**config.mk**
```make
export PLATFORM = asap7
export DESIGN_NAME = float_result_queue_flat
export DESIGN_NICKNAME = d
export VERILOG_FILES = /design/src/rtl/float_result_queue_if.sv /design/src/rtl/float_result_queue.sv /design/src/flat_wrapper.sv
export SDC_FILE = /design/constraint.sdc
export NUM_CORES = 1
export LEC_CHECK = 0
export BUFFER_PORTS_ARGS = -buffer_cell BUFx4_ASAP7_75t_R
export CAP_MARGIN = 0
export CORE_ASPECT_RATIO = 0.5
export CORE_MARGIN = 1
export CORE_UTILIZATION = 45
export CORNER = WC
export DETAILED_ROUTE_END_ITERATION = 10
export PLACE_DENSITY = 0.73
export SYNTH_ARGS = -nofsm -noshare
export SYNTH_HDL_FRONTEND = slang
export SYNTH_SLANG_ARGS = --single-unit
export TNS_END_PERCENT = 30
```
**constraint.sdc**
```tcl
# times in ps, capacitances in fF
create_clock -name clk -period 380 [get_ports clk]
set_clock_uncertainty 20 [all_clocks]
set_input_delay 38 -clock clk [delete_from_list [all_inputs] [get_ports clk]]
set_output_delay 38 -clock clk [all_outputs]
set_load 10 [all_outputs]
```
**src/rtl/float_result_queue_if.sv**
```systemverilog
// rtl/float_result_queue_if.sv - valid/ready result stream carrying a float result and its IEEE flags
interface float_result_queue_if;
  logic        valid;
  logic        ready;
  logic [31:0] result;
  logic [4:0]  flags;

  modport master (output valid, output result, output flags, input ready);
  modport slave  (input valid, input result, input flags, output ready);
endinterface

```
**src/rtl/float_result_queue.sv**
```systemverilog
// rtl/float_result_queue.sv - show-ahead FIFO for float_alu results with sticky flags and result count
module float_result_queue #(
  parameter int DEPTH  = 4,
  parameter int ADDR_W = 2,
  parameter int CNT_W  = 16
) (
  input  logic                 clk,
  input  logic                 rst_n,
  float_result_queue_if.slave  in_s,
  float_result_queue_if.master out_m,
  input  logic                 sticky_clr,
  output logic [4:0]           sticky_flags,
  output logic [ADDR_W:0]      level,
  output logic [CNT_W-1:0]     result_cnt
);

  localparam logic [ADDR_W:0] LVL_FULL = DEPTH[ADDR_W:0];

  logic [36:0]       mem [DEPTH];
  logic [ADDR_W-1:0] wr_ptr;
  logic [ADDR_W-1:0] rd_ptr;
  logic              push;
  logic              pop;

  // Occupancy alone decides full/empty; ready never looks at out_ready.
  assign in_s.ready  = (level != LVL_FULL);
  assign out_m.valid = (level != '0);
  assign push        = in_s.valid & in_s.ready;
  assign pop         = out_m.valid & out_m.ready;

  // Storage is cleared on reset so the head reads zero until the first push.
  assign {out_m.result, out_m.flags} = mem[rd_ptr];

  always_ff @(posedge clk) begin
    if (!rst_n) begin
      for (int i = 0; i < DEPTH; i++) mem[i] <= '0;
      wr_ptr       <= '0;
      rd_ptr       <= '0;
      level        <= '0;
      sticky_flags <= '0;
      result_cnt   <= '0;
    end else begin
      if (push) begin
        mem[wr_ptr] <= {in_s.result, in_s.flags};
        wr_ptr      <= wr_ptr + 1'b1;
        result_cnt  <= result_cnt + 1'b1;
      end
      if (pop) rd_ptr <= rd_ptr + 1'b1;
      case ({push, pop})
        2'b10:   level <= level + 1'b1;
        2'b01:   level <= level - 1'b1;
        default: level <= level;
      endcase
      // A clear in the same cycle as a push keeps exactly the pushed flags.
      sticky_flags <= (sticky_clr ? 5'b0 : sticky_flags) | (push ? in_s.flags : 5'b0);
    end
  end

endmodule

```
**src/flat_wrapper.sv**
```systemverilog
// flat-port wrapper written by rule: the top's interface ports become plain ports
module float_result_queue_flat 
#(
  parameter int DEPTH  = 4,
  parameter int ADDR_W = 2,
  parameter int CNT_W  = 16
)
  (clk, rst_n, sticky_clr, sticky_flags, level, result_cnt, in_s_valid, in_s_result, in_s_flags, in_s_ready, out_m_valid, out_m_result, out_m_flags, out_m_ready);
  float_result_queue_if in_s_i ();
  float_result_queue_if out_m_i ();
  input  logic clk;
  input  logic rst_n;
  input  logic sticky_clr;
  output logic [4:0] sticky_flags;
  output logic [ADDR_W:0] level;
  output logic [CNT_W-1:0] result_cnt;
  input wire logic [$bits(in_s_i.valid)-1:0] in_s_valid;
  input wire logic [$bits(in_s_i.result)-1:0] in_s_result;
  input wire logic [$bits(in_s_i.flags)-1:0] in_s_flags;
  output wire logic [$bits(in_s_i.ready)-1:0] in_s_ready;
  output wire logic [$bits(out_m_i.valid)-1:0] out_m_valid;
  output wire logic [$bits(out_m_i.result)-1:0] out_m_result;
  output wire logic [$bits(out_m_i.flags)-1:0] out_m_flags;
  input wire logic [$bits(out_m_i.ready)-1:0] out_m_ready;
  assign in_s_i.valid = in_s_valid;
  assign in_s_i.result = in_s_result;
  assign in_s_i.flags = in_s_flags;
  assign in_s_ready = in_s_i.ready;
  assign out_m_valid = out_m_i.valid;
  assign out_m_result = out_m_i.result;
  assign out_m_flags = out_m_i.flags;
  assign out_m_i.ready = out_m_ready;
  float_result_queue #(.DEPTH(DEPTH), .ADDR_W(ADDR_W), .CNT_W(CNT_W)) u_core (.clk(clk), .rst_n(rst_n), .in_s(in_s_i), .out_m(out_m_i), .sticky_clr(sticky_clr), .sticky_flags(sticky_flags), .level(level), .result_cnt(result_cnt));
endmodule
```
==> results.cfg, run 1 <==
[run_status]
status = complete, but fails checks
violations = setup timing

[sta]
slew_violations = 0
setup-violations-final = 190
period_share_pct = 136
rsz0062_at_grt = yes
max_slew_margin_pct = 47.7
hold_violations = 0
setup_slack_ps = -137
tightest_slew_ps = 167
timing.hold.ws_ps = 6.14
max_freq_ghz = 1.93
min_period_ps = 517

[setup_path]
path_common_cell = BUFx6f
cp-start-kind = flip-flop
slowest_stage = DFFHQNx3
cp_num_cells = 5
cp.buffers_inverters = 3
worstPathMaxFanout = 6
path_cells = BUFx12f, BUFx6f, OA211x2, AO21x1, BUFx6f
required_ps = 322
crit_arrival_ps = 459
cpPeakStageDelay_ps = 129
r2r_start = u_core.level[0]$_SDFFE_PN0P_
critPathCaptureType = output pin
crit_family = flip-flops
crit_type = flip-flop to output pin
rr_worst_depth = 6

[placed_design]
dp_cells = 1177
gp_congestion = 0.568
hpwl_um = 1830
port_buffers = 104

[synth]
ys_warn_count = 1
yosysTopAreaCell = DFFHQNx1
synth_top_area_share_pct = 40.0
synth.distinct_cells = 34
yosys-top-cells-area = DFFHQNx1 (40%), OA211x2 (14%), AO21x1 (9.1%)
netlist_area_um2 = 130
ys_seq_elements = 178
avgSynthCellArea_um2 = 0.124
synth_cells = 1044
syn_nets = 1086
ys_seq_area_share_pct = 40.0

[detailed_routing]
dr_wl_m4_um = 312
vias_per_cell = 7.74
first_iter_violations = 273
dr_wl_m3_um = 1440
firstDrtPassIters = 4
wl_um = 2940
wl_m2_um = 1110
wl_per_cell_um = 2.24
final_antenna_net_count = 0
drc = 0
vias = 10200

[cells_and_area]
drive_above_1_share_pct = 47.3
syn2layout_area_growth_pct = 22.5
fillers = 1350
num_antenna_cells = 0
fin_cells = 1313
layout.nets = 1254

[cts]
clock_path_buffers = 2
cts_tree = done
clk-insertion-delay-late_ps = 116
cts_max_level = 4
clock-root-buffer = BUFx8
cts.sinks = 178
cts-buffers-inserted = 17
path_clk_slew_ps = 20

[hold_path]
hold_path_class = input pin to flip-flop
min_path_cells = 4
hold_start = in_s_result[30]

[floorplan]
die_h_um = 14.0
start_util_pct = 45.6
dieArea_um2 = 365
die_x_um = 26.0
core_um2 = 285
fp-row-count = 44
ioPinCount = 105

[global_route]
grt_pass1_wl_um = 4440
grt_use_total_pct = 9.41
grt_pass1_vias = 9375
overflow = 0
grt_max_degree = 39

[power_and_ir_drop]
irDropWorstVdd_mv = 3.61
powerDensity_mw_per_mm2 = 7500
totalPowerFinal_uw = 1190
p_leak_uw = 2.57

[job]
cap_violations = 0
## synth_stat cells
library cell,number
OAI21x1,2
OA21x2,4
NAND2x1,46
AO32x1,42
OR2x2,5
INVx3,1
AOI22x1,1
AND5x1,3
XNOR2x2,3
AND3x1,10
AND2x2,7
OR5x1,2
BUFx2,88
OR4x1,7
BUFx12f,17
NAND3x1,1
AND3x2,1
NOR2x1,45
AO211x2,2
DFFHQNx1,178
BUFx3,28
AND2x4,1
XOR2x2,1
AO21x2,61
AND4x1,3
BUFx6f,2
NAND2x2,1
INVx1,179
OR3x1,8
AOI211x1,3
OA211x2,154
AOI21x1,1
AND4x2,2
AO21x1,135
## stage by stage
stage               worst slack, ps  util [%]  setup TNS [ps]  cell area [um^2]
detailed placement            -25.6      48.2            -639               137
global route                   -144      55.9          -11029               159
finish                         -137      55.9           -9554               159
global placement              -22.4      48.2            -599               137
CTS                            -133      54.4           -5024               155
floorplan                     -22.3         -           -1984               130
## path summary, 6_finish.rpt
check / to / slack, ps
worst max-delay path: out_m_result[31] / -137
worst min-delay path: u_core.mem[3][35]$_DFFE_PP_ / 6
worst max register to register: u_core.mem[0][26]$_SDFFCE_PN0P_ / -50
worst min register to register: flip-flop / 72
## flip-flops by register name, indices dropped and copies added (netlist names), named ones only
register,flops
u_core.mem,148
u_core.sticky_flags,5
u_core.rd_ptr,2
u_core.level,3
u_core.result_cnt,16
u_core.wr_ptr,2
## timing repair
action                                  in CTS  in global routing
endpoints found under the hold margin      158                  1
setup buffers                                1                 13
gates resized for setup                    125                 67
cloned                                       2                 10
pin swaps                                   11                 51
endpoints found under the setup margin      91                201
hold buffers                                78                  1
## cell families (layout without fill, tap and decap cells)
| kind of cell | Yosys count | count (layout) | synth area share [%] |
|---|---|---|---|
| XOR/XNOR | 4 | 4 | 0.494 |
| buffers and inverters | 315 | 496 | 16.6 |
| AO/OA/AOI/OAI | 405 | 405 | 33.0 |
| AND/OR/NAND/NOR | 142 | 142 | 9.99 |
| flip-flops | 178 | 178 | 40.0 |
## layer usage
| metal | share of wire [%] | global-route usage, % |
|---|---|---|
| M2 | 38 | 21.7 |
| M3 | 49 | 19.1 |
| M4 | 11 | 2.65 |
| M5 | 2.7 | 2.16 |
| M6 | 0 | 0 |
| M7 | 0 | 0 |
## cells in the final DEF, fill, tap and decap left out, types with 4 or more instances in the layout
cell | netlist | layout
DFFHQNx1 | 178 | 176
INVx1 | 179 | 174
OA211x2 | 154 | 154
AO21x1 | 135 | 125
BUFx2 | 88 | 107
AO21x2 | 61 | 71
BUFx6f | 2 | 68
BUFx4 | 0 | 57
NOR2x1 | 45 | 45
NAND2x1 | 46 | 44
AO32x1 | 42 | 42
BUFx3 | 28 | 22
BUFx12f | 17 | 20
BUFx16f | 0 | 16
BUFx4f | 0 | 11
AND3x1 | 10 | 9
INVx3 | 1 | 8
OR3x1 | 8 | 8
AND2x2 | 7 | 7
OR4x1 | 7 | 7
OR2x2 | 5 | 5
OA21x2 | 4 | 4
BUFx10 | 0 | 4
## cell type report
class / instances / area [um^2] / area share [%]
tap: 88 / 2.57 / 1.61
timing repair buffer: 284 / 31.9 / 20.1
inverter: 180 / 8.08 / 5.08
clock inverter: 8 / 0.933 / 0.587
multi-input combinational: 551 / 56.9 / 35.8
sequential: 178 / 51.9 / 32.7
clock buffer: 24 / 6.75 / 4.24
## worst min-delay path, delay by kind of cell
family | cells | cell delay [ps]
buffers and inverters | 3 | 92
AOI/OAI and AO/OA | 1 | 30
## report_power, final
group	internal [uW]	total, uW	leakage (uW)	switching (uW)
Sequential	466	475	0.462	8.51
Clock	305	489	0.158	184
Combinational	105	230	1.95	123
Total	875	1190	2.57	315
Power figures use the tool's default switching activity.
==> inputs of run 2 (changes only) <==
--- a/config.mk
+++ b/config.mk
@@ -12,7 +12,7 @@
 export CORE_UTILIZATION = 45
 export CORNER = WC
 export DETAILED_ROUTE_END_ITERATION = 10
-export PLACE_DENSITY = 0.73
+export PLACE_DENSITY = 0.79
 export SYNTH_ARGS = -nofsm -noshare
 export SYNTH_HDL_FRONTEND = slang
 export SYNTH_SLANG_ARGS = --single-unit
==> run 2 against run 1 <==
  * Sequential power about the same
  * Register-to-register slack got worse by 2 ps
  * Setup slack improved by 10 ps
  * Total power increased by 2.8%
  * Clock power increased by 5.1%
  * Routed wire length increased by 2.9%
  * Largest cell class unchanged
  * The flow still finishes with violations (setup timing)
  * Hold slack got worse by 3.9 ps
  * Utilization increased by 0.55 points
  * Non-clock buffer count decreased by 10
  * Flip-flop and latch count unchanged
  * Sequential share of layout area decreased by 0.32 points
==> results.cfg, run 2 (synthesis results as in run 1) <==
[run_status]
status = complete, but fails checks
violations = setup timing

[global_route]
grt_use_total_pct = 9.87
grt_pass1_vias = 9556
grt_pass1_wl_um = 4650
overflow = 0
grt_max_degree = 42

[sta]
slew_violations = 0
hold_violations = 0
max_slew_margin_pct = 50.1
max_freq_ghz = 1.97
tightest_slew_ps = 160
setup_slack_ps = -127
rsz0062_at_grt = yes
setup-violations-final = 165
min_period_ps = 507
period_share_pct = 133

[cells_and_area]
drive_above_1_share_pct = 47.0
post-route-util_pct = 56.4
layout.nets = 1244
layout_common_cells = DFFHQNx1 (176), INVx1 (173), OA211x2 (154), AO21x1 (125), BUFx2 (97)
largest_reg_flops = 148
syn2layout_area_growth_pct = 23.8
fillers = 1204
top_regs = u_core.mem (148), u_core.result_cnt (16), u_core.sticky_flags (5)
num_antenna_cells = 0
seq_area_um2 = 51.9
largest_register = u_core.mem
multi_input_area_um2 = 56.9
fin_cells = 1302
layout_commonest_cell = DFFHQNx1

[power_and_ir_drop]
switching_power_uw = 320
p_leak_uw = 2.60
p_clk_share_pct = 41.9
intPower_uw = 905
comb_power_share_pct = 19.3
irDropWorstVdd_mv = 3.21
sequentialPowerShare_pct = 38.7
swShare_pct = 26.0
powerDensity_mw_per_mm2 = 7640

[hold_path]
hold_path_class = input pin to flip-flop
min_path_cells = 4
hold_start = in_s_result[29]
worstHoldEndpoint = u_core.mem[3][34]$_DFFE_PP_

[placed_design]
port_buffers = 104
dp_cells = 1159
hpwl_um = 1790
gp_congestion = 0.548

[cts]
cts_tree = done
cts.sinks = 178
clock-root-buffer = BUFx8
cts_max_level = 4
path_clk_slew_ps = 20
cts-buffers-inserted = 17
clk-insertion-delay-late_ps = 117
clock_path_buffers = 2

[setup_path]
cp_num_cells = 5
crit_type = flip-flop to output pin
critPathCaptureType = output pin
crit_arrival_ps = 449
worst-r2r-setup-slack_ps = -53
required_ps = 322
path_common_cell = BUFx12f
path_cells = BUFx12f, BUFx12f, OA211x2, AO21x1, BUFx6f
worstPathMaxFanout = 17
cpPeakStageDelay_ps = 118
r2r_start = u_core.level[0]$_SDFFE_PN0P_
slowest_stage = DFFHQNx3
rr_endpoint = u_core.mem[1][25]$_SDFFCE_PN0P_
cp-start-kind = flip-flop
cp.buffers_inverters = 3
crit_family = flip-flops
rr_worst_depth = 8

[floorplan]
die_x_um = 26.0
core_um2 = 285
fp-row-count = 44
die_h_um = 14.0
ioPinCount = 105
start_util_pct = 45.6
dieArea_um2 = 365

[detailed_routing]
firstDrtPassIters = 4
wl_um = 3020
first_iter_violations = 336
wl_per_cell_um = 2.32
drc = 0
vias = 10200
final_antenna_net_count = 0
vias_per_cell = 7.82

[job]
cap_violations = 0
[run 2: cell count changes in the layout (fill, tap and decap cells not counted)]
cell / change
BUFx12f: +4
BUFx2: -10
BUFx24: +1
BUFx3: -13
BUFx4: -1
BUFx4f: -8
BUFx6f: +19
CKINVDCx5p33: +3
CKINVDCx6p67: -1
INVx1: -1
INVx2: +2
INVx3: -5
INVx5: -1
[run 2: worst max path at each step]
stage | to | from
global route | out_m_result[12] | flip-flop
CTS | out_m_result[24] | flip-flop
global placement | out_m_result[14] | flip-flop
floorplan | u_core.mem[0][10]$_SDFFCE_PN0P_ | u_core.level[1]$_SDFFE_PN0P_
detailed placement | out_m_result[14] | flip-flop
finish | out_m_result[4] | flip-flop
[run 2: worst reg2reg max path, stage by stage (launching register included)]
cell and delay (ps):
DFFHQNx1 88, BUFx6f 37, AND2x4 31, BUFx6f 25, AO21x2 56, BUFx6f 49, BUFx6f 32, OA211x2 48
AO21x2 40
[run 2: power groups by stage]
stage / sequential, uW / combinational (uW) / clock (uW)
6_report: 475 / 237 / 514
5_1_grt: 476 / 245 / 530
4_1_cts: 475 / 225 / 515
3_5_place_dp: 489 / 191 / 0
3_3_place_gp: 489 / 189 / 0
2_1_floorplan: 487 / 150 / 0
[run 2: layout make-up]
| type | count | area share (%) |
|---|---|---|
| tap | 88 | 1.60 |
| timing repair buffer | 274 | 20.4 |
| clock inverter | 5 | 0.717 |
| clock buffer | 26 | 4.55 |
| inverter | 180 | 5.03 |
| multi-input combinational | 551 | 35.4 |
| sequential | 178 | 32.3 |
[run 2: per-layer routing]
layer	GRT usage [%]	routed length [um]	vias to the layer above
M5	2.16	95	0
M6	0	0	0
M3	20.3	1510	771
M2	22.2	1050	5431
M1	-	-	3851
M4	3.18	364	125
M7	0	0	-
[run 2: metrics by stage]
stage | instance area (um^2) | setup TNS, ps | power (uW) | hold WS (ps) | worst slack [ps]
2_1_floorplan | 130 | -1984 | 637 | 30.7 | -22.3
3_3_place_gp | 136 | -2614 | 678 | 71.3 | -32.0
3_5_place_dp | 136 | -2599 | 680 | 71.6 | -32.6
4_1_cts | 157 | -9000 | 1220 | 3.23 | -123
5_1_grt | 161 | -11997 | 1250 | 0.341 | -140
6_report | 161 | -9835 | 1230 | 2.23 | -127
[run 2: repair_timing]
item	CTS	global route
pin swaps	9	31
resized for setup	149	61
setup buffers	14	6
gates cloned	7	8
hold endpoints to repair	158	0
setup endpoints to repair	191	212
hold buffers	79	0
==> inputs of run 3 (changes only) <==
--- a/config.mk
+++ b/config.mk
@@ -12,7 +12,7 @@
 export CORE_UTILIZATION = 45
 export CORNER = WC
 export DETAILED_ROUTE_END_ITERATION = 10
-export PLACE_DENSITY = 0.79
+export PLACE_DENSITY = 0.76
 export SYNTH_ARGS = -nofsm -noshare
 export SYNTH_HDL_FRONTEND = slang
 export SYNTH_SLANG_ARGS = --single-unit
==> constraint.sdc (replaced) <==
# times in ps, capacitances in fF
create_clock -name clk -period 608 [get_ports clk]
set_clock_uncertainty 20 [all_clocks]
set_input_delay 60.8 -clock clk [delete_from_list [all_inputs] [get_ports clk]]
set_output_delay 60.8 -clock clk [all_outputs]
set_load 10 [all_outputs]
==> run 3 against run 2 <==
  * The flow now finishes without violations
  * Sequential power down 37%
  * Largest cell class unchanged
  * Combinational power shrank 50%
  * Final area shrank 10%
  * Critical path type unchanged
  * Sequential share of layout area is 3.7 points higher
  * Largest power group is now registers
==> results.cfg, run 3 (synthesis results as in run 1) <==
[sta]
setup-violations-final = 0
hold_violations = 0
period_share_pct = 96.9
slew_violations = 0
max_freq_ghz = 1.70
tightest_slew_ps = 244
tns_ps = 0
rsz0062_at_grt = no
min_period_ps = 589
max_slew_margin_pct = 23.8

[setup_path]
worst-r2r-setup-slack_ps = 82
critPathCaptureType = output pin
required_ps = 527
crit_arrival_ps = 508
crit_type = flip-flop to output pin
worstPathMaxFanout = 41
cp-start-kind = flip-flop

[detailed_routing]
first_iter_violations = 275
drc = 0
firstDrtPassIters = 6
wl_m2_um = 1040
wl_per_cell_um = 2.23
wl_um = 2730
vias = 9641
vias_per_cell = 7.88
final_antenna_net_count = 0
dr_wl_m4_um = 291
dr_wl_m3_um = 1320

[global_route]
grt_pass1_vias = 8760
overflow = 0
grt_use_total_pct = 9.00
grt_max_degree = 81
grt_pass1_wl_um = 4250

[placed_design]
port_buffers = 104
gp_congestion = 0.529
hpwl_um = 1640

[floorplan]
die_x_um = 26.0
die_h_um = 14.0
start_util_pct = 45.6
ioPinCount = 105
core_um2 = 285
fp-row-count = 44
dieArea_um2 = 365

[cells_and_area]
drive_above_1_share_pct = 41.6
post-route-util_pct = 50.6
num_antenna_cells = 0
syn2layout_area_growth_pct = 11.1
layout_commonest_cell = INVx1
top_regs = u_core.mem (148), u_core.result_cnt (16), u_core.sticky_flags (5)
layout.nets = 1165
largest_reg_flops = 148
layout_common_cells = INVx1 (178), DFFHQNx1 (176), OA211x2 (154), AO21x1 (135), BUFx4 (104)
largest_register = u_core.mem

[cts]
cts_max_level = 4
clock_path_buffers = 2
clk-insertion-delay-late_ps = 114
path_clk_slew_ps = 21
cts-buffers-inserted = 17
cts.sinks = 178
cts_tree = done
clock-root-buffer = BUFx8
postCtsSetupRepairBufs = 0
cts_resized = 0

[power_and_ir_drop]
p_leak_uw = 2.10
irDropWorstVdd_mv = 1.96
powerDensity_mw_per_mm2 = 4960

[hold_path]
hold_path_class = input pin to flip-flop

[run_status]
status = finished clean

[job]
cap_violations = 0
[run 3: cell count changes in the layout (fill, tap and decap cells not counted), moves of 5 or more]
| cell | change |
|---|---|
| BUFx6f | -85 |
| BUFx4 | +48 |
| BUFx12f | -24 |
| BUFx2 | -17 |
| AO21x1 | +10 |
| AO21x2 | -10 |
| BUFx5 | +6 |
| BUFx3 | -5 |
| INVx1 | +5 |
[run 3: critical path, stage by stage, from the launching register on]
cell	delay, ps
DFFHQNx3	95
BUFx3	99
NAND2x1	30
OA211x2	62
AO21x1	36
BUFx4	57
[run 3: path summary, 6_finish.rpt]
kind | end | depth (start not counted) | start
max reg2reg | u_core.mem[1][8]$_SDFFCE_PN0P_ | 5 | u_core.level[0]$_SDFFE_PN0P_
max | out_m_result[12] | 5 | flip-flop
min reg2reg | u_core.sticky_flags[0]$_SDFF_PN0_ | 2 | u_core.sticky_flags[0]$_SDFF_PN0_
min | u_core.mem[2][21]$_SDFFCE_PN0P_ | 3 | in_s_result[16]
[run 3: power breakdown]
part / internal (uW) / switching, uW / total [uW] / leakage, uW
registers: 291 / 6.33 / 298 / 0.462
clock network: 181 / 117 / 298 / 0.151
logic: 47.6 / 69.6 / 119 / 1.49
[run 3: area by class of cell]
class                   count  area (um^2)
fillers                  1365          141
clock buffers              24         6.44
clock inverters             7         1.14
inverters                 180         7.92
repair buffers            195         17.8
well taps                  88         2.57
flip-flops and latches    178         51.9
multi-input cells         551         56.4
[run 3: per-layer routing]
metal / share of wire [%] / up-vias / track usage (%)
M7: 0 / - / 0
M6: 0 / 0 / 0
M5: 2.9 / 0 / 2.16
M4: 11 / 103 / 2.59
M3: 48 / 651 / 18.0
M2: 38 / 5194 / 20.8
M1: - / 3693 / -
[run 3: timing repair]
item | in CTS | in global routing
setup endpoints to repair | 0 | 0
hold buffers | 57 | 15
endpoints found under the hold margin | 153 | 20
[run 3: through the flow]
stage	hold slack, ps	worst slack, ps	instances	total power [uW]	instance area (um^2)
floorplan	53.5	169	1044	398	130
global placement	74.6	97.6	1120	417	131
detailed placement	74.6	87.3	1120	418	131
CTS	0.0604	16.9	1208	715	143
global route	0.238	1.71	1223	730	144
finish	3.74	18.8	1223	715	144
